## src/rtl/serial_command_decoder.sv

```systemverilog
// Pops 4-word packages from the RX queue, verifies the XOR checksum and turns
// WRITE/READ commands into register-bus strobes or a read/response handshake.
module serial_command_decoder #(
    parameter int         WordWidth     = 8,
    parameter int         ErrCountWidth = 8,
    parameter logic [7:0] OpWrite       = 8'h57,
    parameter logic [7:0] OpRead        = 8'h52
) (
    input  logic                     clk,
    input  logic                     rst,
    input  logic [4*WordWidth-1:0]   pkg,
    input  logic                     pkg_void,
    output logic                     pull,
    output logic                     wr_en,
    output logic [WordWidth-1:0]     wr_addr,
    output logic [WordWidth-1:0]     wr_data,
    output logic                     rd_req,
    output logic [WordWidth-1:0]     rd_addr,
    input  logic                     rd_ack,
    input  logic [WordWidth-1:0]     rd_data,
    output logic                     resp_valid,
    output logic [4*WordWidth-1:0]   resp,
    input  logic                     resp_ready,
    output logic [ErrCountWidth-1:0] err_count,
    output logic                     busy
);

    localparam int W = WordWidth;
    localparam logic [W-1:0] OP_WR = W'(OpWrite);
    localparam logic [W-1:0] OP_RD = W'(OpRead);

    typedef enum logic [2:0] {
        IDLE  = 3'd0,
        CHECK = 3'd1,
        WRITE = 3'd2,
        READ  = 3'd3,
        RESP  = 3'd4
    } state_t;

    state_t state;

    logic [4*W-1:0] pkg_p0;
    logic [W-1:0]   w0, w1, w2, w3;

    function automatic logic [W-1:0] xor3(input logic [W-1:0] a,
                                          input logic [W-1:0] b,
                                          input logic [W-1:0] c);
        return a ^ b ^ c;
    endfunction

    function automatic logic [ErrCountWidth-1:0] sat_inc(input logic [ErrCountWidth-1:0] x);
        return (&x) ? x : x + ErrCountWidth'(1);
    endfunction

    assign w0 = pkg_p0[4*W-1:3*W];
    assign w1 = pkg_p0[3*W-1:2*W];
    assign w2 = pkg_p0[2*W-1:W];
    assign w3 = pkg_p0[W-1:0];

    // The pop must coincide with the latch edge, so pull is a decode of the
    // registered state; it is gated by rst so a held reset never drains the queue.
    assign pull = rst && (state == IDLE) && !pkg_void;
    assign busy = (state != IDLE);

    // Stage p0: package capture in the pop cycle (data only, no reset needed)
    always_ff @(posedge clk) begin
        if (state == IDLE && !pkg_void) begin
            pkg_p0 <= pkg;
        end
    end

    always_ff @(posedge clk) begin
        if (!rst) begin
            state      <= IDLE;
            wr_en      <= 1'b0;
            wr_addr    <= '0;
            wr_data    <= '0;
            rd_req     <= 1'b0;
            rd_addr    <= '0;
            resp_valid <= 1'b0;
            resp       <= '0;
            err_count  <= '0;
        end else begin
            wr_en <= 1'b0;
            case (state)
                IDLE: begin
                    if (!pkg_void) begin
                        state <= CHECK;
                    end
                end
                CHECK: begin
                    if (xor3(w0, w1, w2) != w3) begin
                        err_count <= sat_inc(err_count);
                        state     <= IDLE;
                    end else if (w0 == OP_WR) begin
                        wr_en   <= 1'b1;
                        wr_addr <= w1;
                        wr_data <= w2;
                        state   <= WRITE;
                    end else if (w0 == OP_RD) begin
                        rd_req  <= 1'b1;
                        rd_addr <= w1;
                        state   <= READ;
                    end else begin
                        err_count <= sat_inc(err_count);
                        state     <= IDLE;
                    end
                end
                WRITE: begin
                    state <= IDLE;
                end
                READ: begin
                    if (rd_ack) begin
                        rd_req     <= 1'b0;
                        resp       <= {OP_RD, w1, rd_data, xor3(OP_RD, w1, rd_data)};
                        resp_valid <= 1'b1;
                        state      <= RESP;
                    end
                end
                RESP: begin
                    if (resp_ready) begin
                        resp_valid <= 1'b0;
                        state      <= IDLE;
                    end
                end
                default: begin
                    state <= IDLE;
                end
            endcase
        end
    end

endmodule

```

## config.mk

```make
export PLATFORM = asap7
export DESIGN_NAME = serial_command_decoder
export DESIGN_NICKNAME = d
export VERILOG_FILES = /design/src/rtl/serial_command_decoder.sv
export SDC_FILE = /design/constraint.sdc
export NUM_CORES = 1
export LEC_CHECK = 0
export BUFFER_PORTS_ARGS = -buffer_cell BUFx4_ASAP7_75t_R
export CAP_MARGIN = 20
export CORE_ASPECT_RATIO = 0.7
export CORE_UTILIZATION = 45
export CORNER = BC
export DETAILED_ROUTE_END_ITERATION = 8
export PLACE_DENSITY_LB_ADDON = 0.08
export SLEW_MARGIN = 20
export SYNTH_ARGS = -nofsm -noshare
export SYNTH_HDL_FRONTEND = slang
export SYNTH_SLANG_ARGS = --single-unit
```

## constraint.sdc

```tcl
# times in ps, capacitances in fF
create_clock -name clk -period 250 [get_ports clk]
set_input_delay 12.5 -clock clk [delete_from_list [all_inputs] [get_ports clk]]
set_output_delay 12.5 -clock clk [all_outputs]
set_load 1 [all_outputs]
```

==> impl_metrics.ini, run 1 <==
[run_status]
run_status = completed

[floorplan]
ioPinCount = 114
floorplan.rows = 36
start_util_pct = 46.0
die_footprint_sq_um = 191
die_x_um = 16.1
die_y_um = 11.9
core_area_sq_um = 136

[timing]
slew_viol_final = 0
setup-violations-final = 0
min_period_over_period_pct = 97.0
achievable-frequency_mhz = 4120
finalWorstPathRequiredPeriod_ps = 243
rel_slew_slack_pct = 58.4
max_slew.worst_pin.slew_ps = 133
rsz_0062_raised_after_global_routing = false
final_report_hold_violation_count = 0
final.setup.tns_ps = 0
fin_worst_skew_ps = 3.46
postLayoutSetupSlackWorst_ps = 7.46

[detailed_routing]
drtAntennaViolNets = 0
m4_wirelength_um = 110
m3_wirelength_um = 587
initialDrtViolationCount = 132
remaining_drc_errors = 0
maxUsedRoutingLayer = M5
drt-m2-wl_um = 584
post_drt_via_cell_ratio = 6.24
drt-total-wl_mm = 1.34
vias = 4665
detail_route.first_pass.iterations = 4
routed_wire_length_per_instance_um = 1.79

[worst_hold_path]
whs_path_depth = 2
worst_hold_path_type = primary input to flop

[final_layout]
layout-drive-gt1-share_pct = 45.0
layout-area-overhead-vs-synth_pct = 32.5
fillcell_total = 751
nNetsFinal = 715
layout.cell_area.non_filler_sq_um = 83.1
antenna_cells = 0

[clock_network]
clock_latency_at_the_later_pin_of_the_worst_skew_pair_ps = 49
clkSlewWorstSetupHoldPaths_ps = 22
clock_tree.root_cell = BUFx4
post-cts-setup-buffer-count = 0
htree_levels = 3
cts.sinks = 95
tritoncts = built
cts.path.max_buffers = 2
cts-buffers-inserted = 9

[placed_design]
post_dp_cell_area_sq_um = 74.5
place_ws_ps = 8.91
place_congestion = 0.558
dp_hpwl_um = 973
io_buffers = 108

[critical_path]
r2r_end = err_count[2]$_SDFFE_PN0P_
worstSetupEndpointType = flop
worst_ep_arrival_time_ps = 283
start_kind = flop
slowest_delay_ps = 48
worst-setup-path-type = flop to flop
worstReg2RegStart = pkg_p0[14]$_DFFE_PP_
worstPathMaxFanout = 12
timing.reg2reg.worst_path_depth = 6
cpMaxStageDelayCell = DFFHQNx1
reg2reg_setup_slack_ps = 7
critPathLaunch = pkg_p0[14]$_DFFE_PP_
required_ps = 291
crit_path_cell_trace = XOR2x2 -> XNOR2x2 -> OR4x1 -> OR3x1 -> NAND3x1 -> AND3x1
critPathCapture = err_count[2]$_SDFFE_PN0P_

[pwr]
power.sequential.fraction_pct = 43.2
vdd.ir_drop.worst_mv = 6.23
p_sw_share_pct = 26.8
total_switching_power_uw = 431
power_leakage_uw = 0.0568
internal_power_uw = 1180
pwr-share-comb_pct = 26.7
power.clock.fraction_pct = 30.1
power.density_mw_per_mm2 = 19300

[synth]
synth.lib_cells_used.distinct = 29
synth_top_cells_by_area = DFFHQNx1, OA211x2, AO21x1, INVx1, NOR2x1
post_synth_inst_count = 487
synth_top_area_share_pct = 44.2
yosys.area.top_type = DFFHQNx1
synth_area_sq_um = 62.7
ys.flop_type = DFFHQNx1
count_of_state_elements_after_synthesis = 95
synthesis.yosys.warnings = 1
asyncSetResetFlopFracSynth_pct = 0
yosys.cell_count.top_type = DFFHQNx1
ys_top_cells_by_count = DFFHQNx1, INVx1, AO21x1
seq_area_frac_synth_pct = 44.2
synth.avg_cell_area_sq_um = 0.129

[global_route]
grt_util_all_layers_pct = 8.94
vias_in_the_first_global_route = 4571
pin_count_of_the_biggest_net_entering_global_routing = 64
grt.overflow.total = 0
grt_pass1_wl_mm = 2.18

[flow_run]
max_cap_viol_count = 0
critical path, delay by kind of cell (launching register included):
kind                      cells  cell delay [ps]
xor gates and xnor gates      2               55
DFF                           1               48
and+or+nand+nor               4              127
sequential cells by signal, summed over array words and instances, names as in the netlist:
name	count
pkg_p0	32
state	3
wr_data	8
resp_valid	1
resp	25
wr_addr	8
err_count	8
rd_addr	8
wr_en	1
rd_req	1
layer usage:
layer / global-route usage, % / vias to the layer above
M1: - / 1909
M2: 21.2 / 2423
M3: 16.4 / 262
M4: 3.44 / 71
M5: 2.81 / 0
M6: 0 / 0
M7: 0 / -
layout make-up:
class                      instances  area (sq um)  share of cell area, %
clock buffer                      15          2.61                   3.14
clock inverter                     1        0.0729                 0.0877
inverter                          85          3.73                   4.49
multi-input combinational        270          28.3                   34.0
sequential                        95          27.7                   33.3
tap                               72          2.10                   2.53
tie                                5         0.219                  0.263
timing repair buffer             204          18.4                   22.2
per-stage QoR:
stage	hold slack [ps]	power, uW	instances	util, %
floorplan	16.1	1040	491	-
finish	2.10	1610	747	60.9
detailed placement	33.6	1120	650	54.6
CTS	1.57	1610	747	60.9
global route	0.292	1650	747	60.9
global placement	33.5	1110	650	54.6
what timing repair did:
| action | 4_1_cts | 5_1_grt |
|---|---|---|
| hold buffers | 81 | 0 |
| endpoints found under the hold margin | 42 | 0 |
| resized for setup | 0 | 0 |
worst min path at each step:
stage / start / to / slack [ps]
after floorplan: pkg[10] / pkg_p0[10]$_DFFE_PP_ / 16
after global placement: pkg[27] / pkg_p0[27]$_DFFE_PP_ / 33
after detailed placement: pkg[0] / pkg_p0[0]$_DFFE_PP_ / 34
after CTS: pkg[3] / pkg_p0[3]$_DFFE_PP_ / 2
after global routing: pkg[21] / pkg_p0[21]$_DFFE_PP_ / 0.3
final: rst / resp[25]$_SDFFE_PN0P_ / 2
placed cells by master, fill, tap and decap left out, types with 7 or more instances in the layout:
master	instances
AND3x1	14
NOR2x1	38
NAND2x1	32
BUFx4	117
XOR2x2	12
DFFHQNx1	95
OA211x2	49
INVx1	84
OR4x1	7
BUFx2	81
AO21x1	64
OR3x1	8
XNOR2x2	8
XNOR2x1	13
BUFx3	12
cells by family after synthesis:
logic type / share of synthesized area, %
simple gates: 16.8
compound gates: 19.5
flops: 44.2
buf+inv: 10.7
other cells: 0.0697
xor+xnor: 8.74
power groups by stage:
stage / logic [uW] / registers [uW] / clock network (uW)
after CTS: 428 / 696 / 488
final: 429 / 695 / 484
after global placement: 397 / 717 / 0
after detailed placement: 400 / 719 / 0
after floorplan: 314 / 723 / 0
after global routing: 447 / 699 / 504
(Power assumes the default switching activity.)
==> inputs of run 2 (changes only) <==
Settings changed: PLACE_DENSITY from default to 0.69, PLACE_DENSITY_LB_ADDON 0.08 to default.
==> run 2 against run 1 <==
First-iteration DRC count fell by 37%. Final cell count did not move. Clock skew fell by 0.11 ps. Cell area fell by 0.88%. Clock-buffer cell count fell by 1. Via count rose by 1.5%. Worst hold slack improved by 2.0 ps. Flip-flop and latch count did not move. Critical path type unchanged. Largest cell class unchanged. Largest power group unchanged. Highest routed layer unchanged.
==> impl_metrics.ini, run 2 (synthesis gave the netlist of run 1 again) <==
[clock_network]
cts.path.max_buffers = 2
post_cts.resized_instances = 0
tritoncts = built
clock_latency_at_the_later_pin_of_the_worst_skew_pair_ps = 49
clkSlewWorstSetupHoldPaths_ps = 21
cts-buffers-inserted = 9
postCtsHoldBufs = 80
clock_tree.root_cell = BUFx4
post-cts-setup-buffer-count = 0
htree_levels = 3
cts.sinks = 95

[final_layout]
layout.cells.most_common = BUFx4
regArea_sq_um = 27.7
final_cells = 747
layout.cell_area.non_filler_sq_um = 82.4
layout-drive-gt1-share_pct = 45.0
number_of_flip_flops_under_the_largest_register_name = 32
layout-area-overhead-vs-synth_pct = 31.3
final_cell_mix = BUFx4, DFFHQNx1, INVx1
nNetsFinal = 716
registers.top_by_ff_count = pkg_p0
fillcell_total = 728
antenna_cells = 0
multi_input_area_sq_um = 28.3
largestRegisters = pkg_p0 x32, resp x25

[global_route]
grt.overflow.total = 0
vias_in_the_first_global_route = 4434
pin_count_of_the_biggest_net_entering_global_routing = 64
grt_pass1_wl_mm = 2.10
grt_util_all_layers_pct = 8.51

[timing]
rel_slew_slack_pct = 60.8
rsz_0062_raised_after_global_routing = false
finalWorstPathRequiredPeriod_ps = 240
slew_viol_final = 0
final_report_hold_violation_count = 0
fin_worst_skew_ps = 3.35
setup-violations-final = 0
min_period_over_period_pct = 95.9
final.setup.tns_ps = 0
achievable-frequency_mhz = 4170
max_slew.worst_pin.slew_ps = 125

[pwr]
vdd.ir_drop.worst_mv = 6.05
power.density_mw_per_mm2 = 18200
power_leakage_uw = 0.0559

[detailed_routing]
detail_route.first_pass.iterations = 3
routed_wire_length_per_instance_um = 1.74
initialDrtViolationCount = 83
drt-total-wl_mm = 1.30
post_drt_via_cell_ratio = 6.34
remaining_drc_errors = 0
vias = 4733
drtAntennaViolNets = 0

[placed_design]
io_buffers = 108
dp_hpwl_um = 939
dp_cells = 651
place_congestion = 0.571
post_dp_cell_area_sq_um = 74.5

[floorplan]
core_area_sq_um = 136
die_y_um = 11.9
die_x_um = 16.1
floorplan.rows = 36
die_footprint_sq_um = 191
start_util_pct = 46.0
ioPinCount = 114

[run_status]
run_status = completed

[critical_path]
crit_path_cell_trace = XOR2x2 -> XNOR2x2 -> OR4x1 -> OR3x1 -> NAND3x1 -> AND3x1
reg2reg_setup_slack_ps = 10
critPathTopFamily = simple AND/OR/NAND/NOR gates
worst-setup-path-type = flop to flop
start_kind = flop
slowest_delay_ps = 48
worstPathMaxFanout = 12
worstSetupEndpointType = flop
required_ps = 291
cpMaxStageDelayCell = OR3x1
worst_ep_arrival_time_ps = 281
critical_path_buf_inv_count = 0

[worst_hold_path]
worst_hold_path_type = primary input to flop

[flow_run]
max_cap_viol_count = 0
## run 2: cell count changes in the layout (fill, tap and decap cells not counted)
cell / before / now
BUFx4f: 1 / 2
BUFx24: 2 / 0
BUFx3: 12 / 14
BUFx6f: 3 / 2
## run 2: cell type report
| class | count | area share, % |
|---|---|---|
| Multi-Input combinational cell | 270 | 34.3 |
| Sequential cell | 95 | 33.6 |
| Timing Repair Buffer | 205 | 22.4 |
| Inverter | 85 | 4.53 |
| Tap cell | 72 | 2.55 |
| Clock buffer | 14 | 2.25 |
| Tie cell | 5 | 0.265 |
| Clock inverter | 1 | 0.0885 |
## run 2: power breakdown
| part | switching (uW) | internal (uW) | total [uW] |
|---|---|---|---|
| logic | 179 | 250 | 430 |
| registers | 49.2 | 644 | 694 |
| clock network | 188 | 188 | 376 |
## run 2: worst reg2reg max path, stage by stage (launching register included)
cell      delay, ps
DFFHQNx1         47
XOR2x2           30
XNOR2x2          26
OR4x1            31
OR3x1            48
NAND3x1          30
AND3x1           21
## run 2: path summary, 6_finish.rpt
kind,cells past startpoint,end,from
setup / recovery,6,err_count[2]$_SDFFE_PN0P_,pkg_p0[14]$_DFFE_PP_
hold / removal,4,pkg_p0[7]$_DFFE_PP_,pkg[7]
setup reg to reg,6,err_count[2]$_SDFFE_PN0P_,pkg_p0[14]$_DFFE_PP_
hold reg to reg,1,err_count[3]$_SDFFE_PN0P_,err_count[3]$_SDFFE_PN0P_
## run 2: stage by stage
| stage | utilization [%] | setup WS (ps) | hold slack, ps | power (uW) |
|---|---|---|---|---|
| 2_1_floorplan | - | 16.1 | 16.1 | 1040 |
| 3_3_place_gp | 54.6 | 13.2 | 33.5 | 1120 |
| 3_5_place_dp | 54.6 | 10.4 | 33.6 | 1120 |
| 4_1_cts | 60.3 | 12.4 | 0.156 | 1500 |
| 5_1_grt | 60.4 | 5.68 | 1.96 | 1540 |
| 6_report | 60.4 | 10.2 | 4.11 | 1500 |
## run 2: per-layer routing
layer | vias to the layer above | GRT usage [%] | wire, um
M1 | 1909 | - | -
M2 | 2474 | 20.8 | 561
M3 | 279 | 15.2 | 560
M4 | 71 | 3.11 | 121
M5 | 0 | 2.70 | 56
M6 | 0 | 0 | 0
M7 | - | 0 | 0
==> inputs of run 3 (changes only) <==
Settings changed: ABC_AREA from default to 1, PLACE_DENSITY 0.69 to 0.68.
==> run 3 against run 2 <==
Non-clock buffer count up 8. Clock-buffer cell count increased by 2. Flip-flop and latch count unchanged. Utilization grew 0.59 points. Maximum frequency grew 2.9%. Total power down 5.1%. Global-route usage down 0.49 points. Final cell count increased by 5.8%. Die area increased by 6.7%. Sequential share of layout area down 2.4 points.
==> impl_metrics.ini, run 3 <==
[detailed_routing]
routed_wire_length_per_instance_um = 1.61
detail_route.first_pass.iterations = 3
drt-total-wl_mm = 1.27
post_drt_via_cell_ratio = 5.90
drtAntennaViolNets = 0
vias = 4658
initialDrtViolationCount = 60
remaining_drc_errors = 0

[final_layout]
largestRegisters = pkg_p0 x32, resp x25
nNetsFinal = 756
final_cell_mix = BUFx4, DFFHQNx1, BUFx2
registers.top_by_ff_count = pkg_p0
antenna_cells = 0
number_of_flip_flops_under_the_largest_register_name = 32
layout.cells.most_common = BUFx4
layout-drive-gt1-share_pct = 54.6
finalCoreUtilization_pct = 61.0
layout-area-overhead-vs-synth_pct = 31.2
fillcell_total = 719

[global_route]
vias_in_the_first_global_route = 4495
grt_util_all_layers_pct = 8.02
grt.overflow.total = 0
grt_pass1_wl_mm = 2.12
pin_count_of_the_biggest_net_entering_global_routing = 28

[synth]
synth_top_area_share_pct = 40.9
synth_top_cells_by_area = DFFHQNx1, OA21x2, XOR2x2, NAND2x1, OAI21x1
synth_area_sq_um = 67.7
post_synth_inst_count = 515
synthAdderAreaFrac_pct = 0
dominant_combinational_cell_family_by_area_after_synthesis = simple AND/OR/NAND/NOR gates
asyncSetResetFlopFracSynth_pct = 0
seq_area_frac_synth_pct = 40.9
compound_gate_fraction_of_synth_area_pct = 19.8
synthesis.yosys.warnings = 1
synth.lib_cells_used.distinct = 25
synth-xor-area-share_pct = 8.34
yosys.area.top_type = DFFHQNx1
synth_simple_gate_area_share_pct = 21.3
ys.flop_type = DFFHQNx1
yosys.cell_count.top_type = DFFHQNx1
ys_top_cells_by_count = DFFHQNx1, INVx1, OA21x2
synth.avg_cell_area_sq_um = 0.131
count_of_state_elements_after_synthesis = 95

[timing]
achievable-frequency_mhz = 4290
rsz_0062_raised_after_global_routing = false
fin_worst_skew_ps = 3.04
max_slew.worst_pin.slew_ps = 104
finalWorstPathRequiredPeriod_ps = 233
final_report_hold_violation_count = 0
setup-violations-final = 0
postLayoutSetupSlackWorst_ps = 16.8
min_period_over_period_pct = 93.3
slew_viol_final = 0
rel_slew_slack_pct = 67.7
final.setup.tns_ps = 0

[flow_run]
max_cap_viol_count = 0

[floorplan]
die_y_um = 12.3
ioPinCount = 114
die_x_um = 16.7
die_footprint_sq_um = 204
core_area_sq_um = 146
start_util_pct = 46.5
floorplan.rows = 37

[pwr]
total_switching_power_uw = 369
internal_power_uw = 1050
power.sequential.fraction_pct = 45.8
pwr-share-comb_pct = 25.3
power.density_mw_per_mm2 = 16000
p_sw_share_pct = 26.0
power.clock.fraction_pct = 28.8
vdd.ir_drop.worst_mv = 4.72
power_leakage_uw = 0.0612

[critical_path]
crit_path_cell_trace = XOR2x2 -> XOR2x2 -> NOR2x1 -> NAND2x2 -> NOR2x2 -> NAND2x2 -> NOR2x2 -> BUFx6f -> AND2x2 -> NOR2x2
worst-setup-path-type = flop to flop
required_ps = 290
worstSetupEndpointType = flop
worstPathMaxFanout = 15
start_kind = flop
slowest_delay_ps = 48
most_repeated_library_cell_on_the_critical_path = NOR2x2
cpMaxStageDelayCell = DFFHQNx1
worst_ep_arrival_time_ps = 273

[worst_hold_path]
worst_hold_path_type = primary input to flop

[clock_network]
cts.path.max_buffers = 2
clkSlewWorstSetupHoldPaths_ps = 20
htree_levels = 3
tritoncts = built
cts.sinks = 95
clock_tree.root_cell = BUFx4
clock_latency_at_the_later_pin_of_the_worst_skew_pair_ps = 49
cts-buffers-inserted = 9

[run_status]
run_status = completed

[placed_design]
io_buffers = 108
dp_hpwl_um = 973
place_ws_ps = 14.7
place_congestion = 0.543
## run 3: changes by cell type in the layout (fill, tap and decap cells not counted), sizes merged, moves of 6 or more
cell	previous run	this run
AND2	5	30
AND3	16	8
AO21	64	2
AOI21	1	14
BUF	219	229
NAND2	33	52
NAND3	1	8
OA21	5	68
OA211	49	5
OAI21	1	32
OR3	8	0
OR4	7	1
XNOR2	21	0
XOR2	12	35
## run 3: power groups by stage
| stage | Clock, uW | Combinational, uW | Sequential [uW] |
|---|---|---|---|
| after floorplan | 0 | 263 | 680 |
| after global placement | 0 | 331 | 675 |
| after detailed placement | 0 | 333 | 675 |
| after CTS | 417 | 362 | 653 |
| after global routing | 430 | 375 | 655 |
| final | 410 | 361 | 652 |
## run 3: worst paths after layout
path	startpoint	end	slack, ps	depth (start not counted)
setup / recovery	pkg_p0[30]$_DFFE_PP_	wr_addr[0]$_SDFFE_PN0P_	17	10
hold / removal	pkg_void	state[0]$_SDFFE_PN0P_	5	4
hold reg to reg	err_count[7]$_SDFFE_PN0P_	err_count[7]$_SDFFE_PN0P_	37	1
setup reg to reg	pkg_p0[30]$_DFFE_PP_	wr_addr[0]$_SDFFE_PN0P_	17	10
## run 3: kinds of logic (layout without fill, tap and decap cells)
family	count (synthesis)	count (layout)
and+or+nand+nor	143	143
AOI/OAI and AO/OA	123	123
buffers and inverters	118	315
DFF	95	95
xor gates and xnor gates	35	35
other	1	5
## run 3: critical path, delay by kind of cell, from the launching register on
family | cells | cell delay [ps]
buffers and inverters | 1 | 24
AND/OR/NAND/NOR | 7 | 96
XOR/XNOR | 2 | 54
flip-flops | 1 | 48
## run 3: routing by layer
layer	GRT usage (%)	wire length, um	vias up
M4	3.68	102	58
M2	19.0	553	2444
M7	0	0	-
M5	2.38	48	0
M3	14.4	567	195
M6	0	0	0
M1	-	-	1961
## run 3: stage by stage
step,total power [uW],hold slack (ps),std cells,area (sq um)
floorplan,943,18.1,519,67.8
global placement,1010,35.0,688,80.3
detailed placement,1010,35.0,688,80.3
CTS,1430,2.92,788,88.6
global route,1460,1.79,790,88.8
finish,1420,5.18,790,88.8
## run 3: what timing repair did
action | in CTS | in global routing
setup buffers | 0 | 2
endpoints found under the hold margin | 51 | 0
resized for setup | 0 | 0
hold buffers | 84 | 0
setup endpoints to repair | 0 | 1
## run 3: final cells by class
| class | instances | area, sq um | area share [%] |
|---|---|---|---|
| sequential | 95 | 27.7 | 31.2 |
| multi-input combinational | 301 | 33.4 | 37.7 |
| inverter | 86 | 3.79 | 4.27 |
| clock buffer | 16 | 2.20 | 2.48 |
| timing repair buffer | 213 | 19.3 | 21.7 |
| tap | 74 | 2.16 | 2.43 |
| tie | 5 | 0.219 | 0.246 |
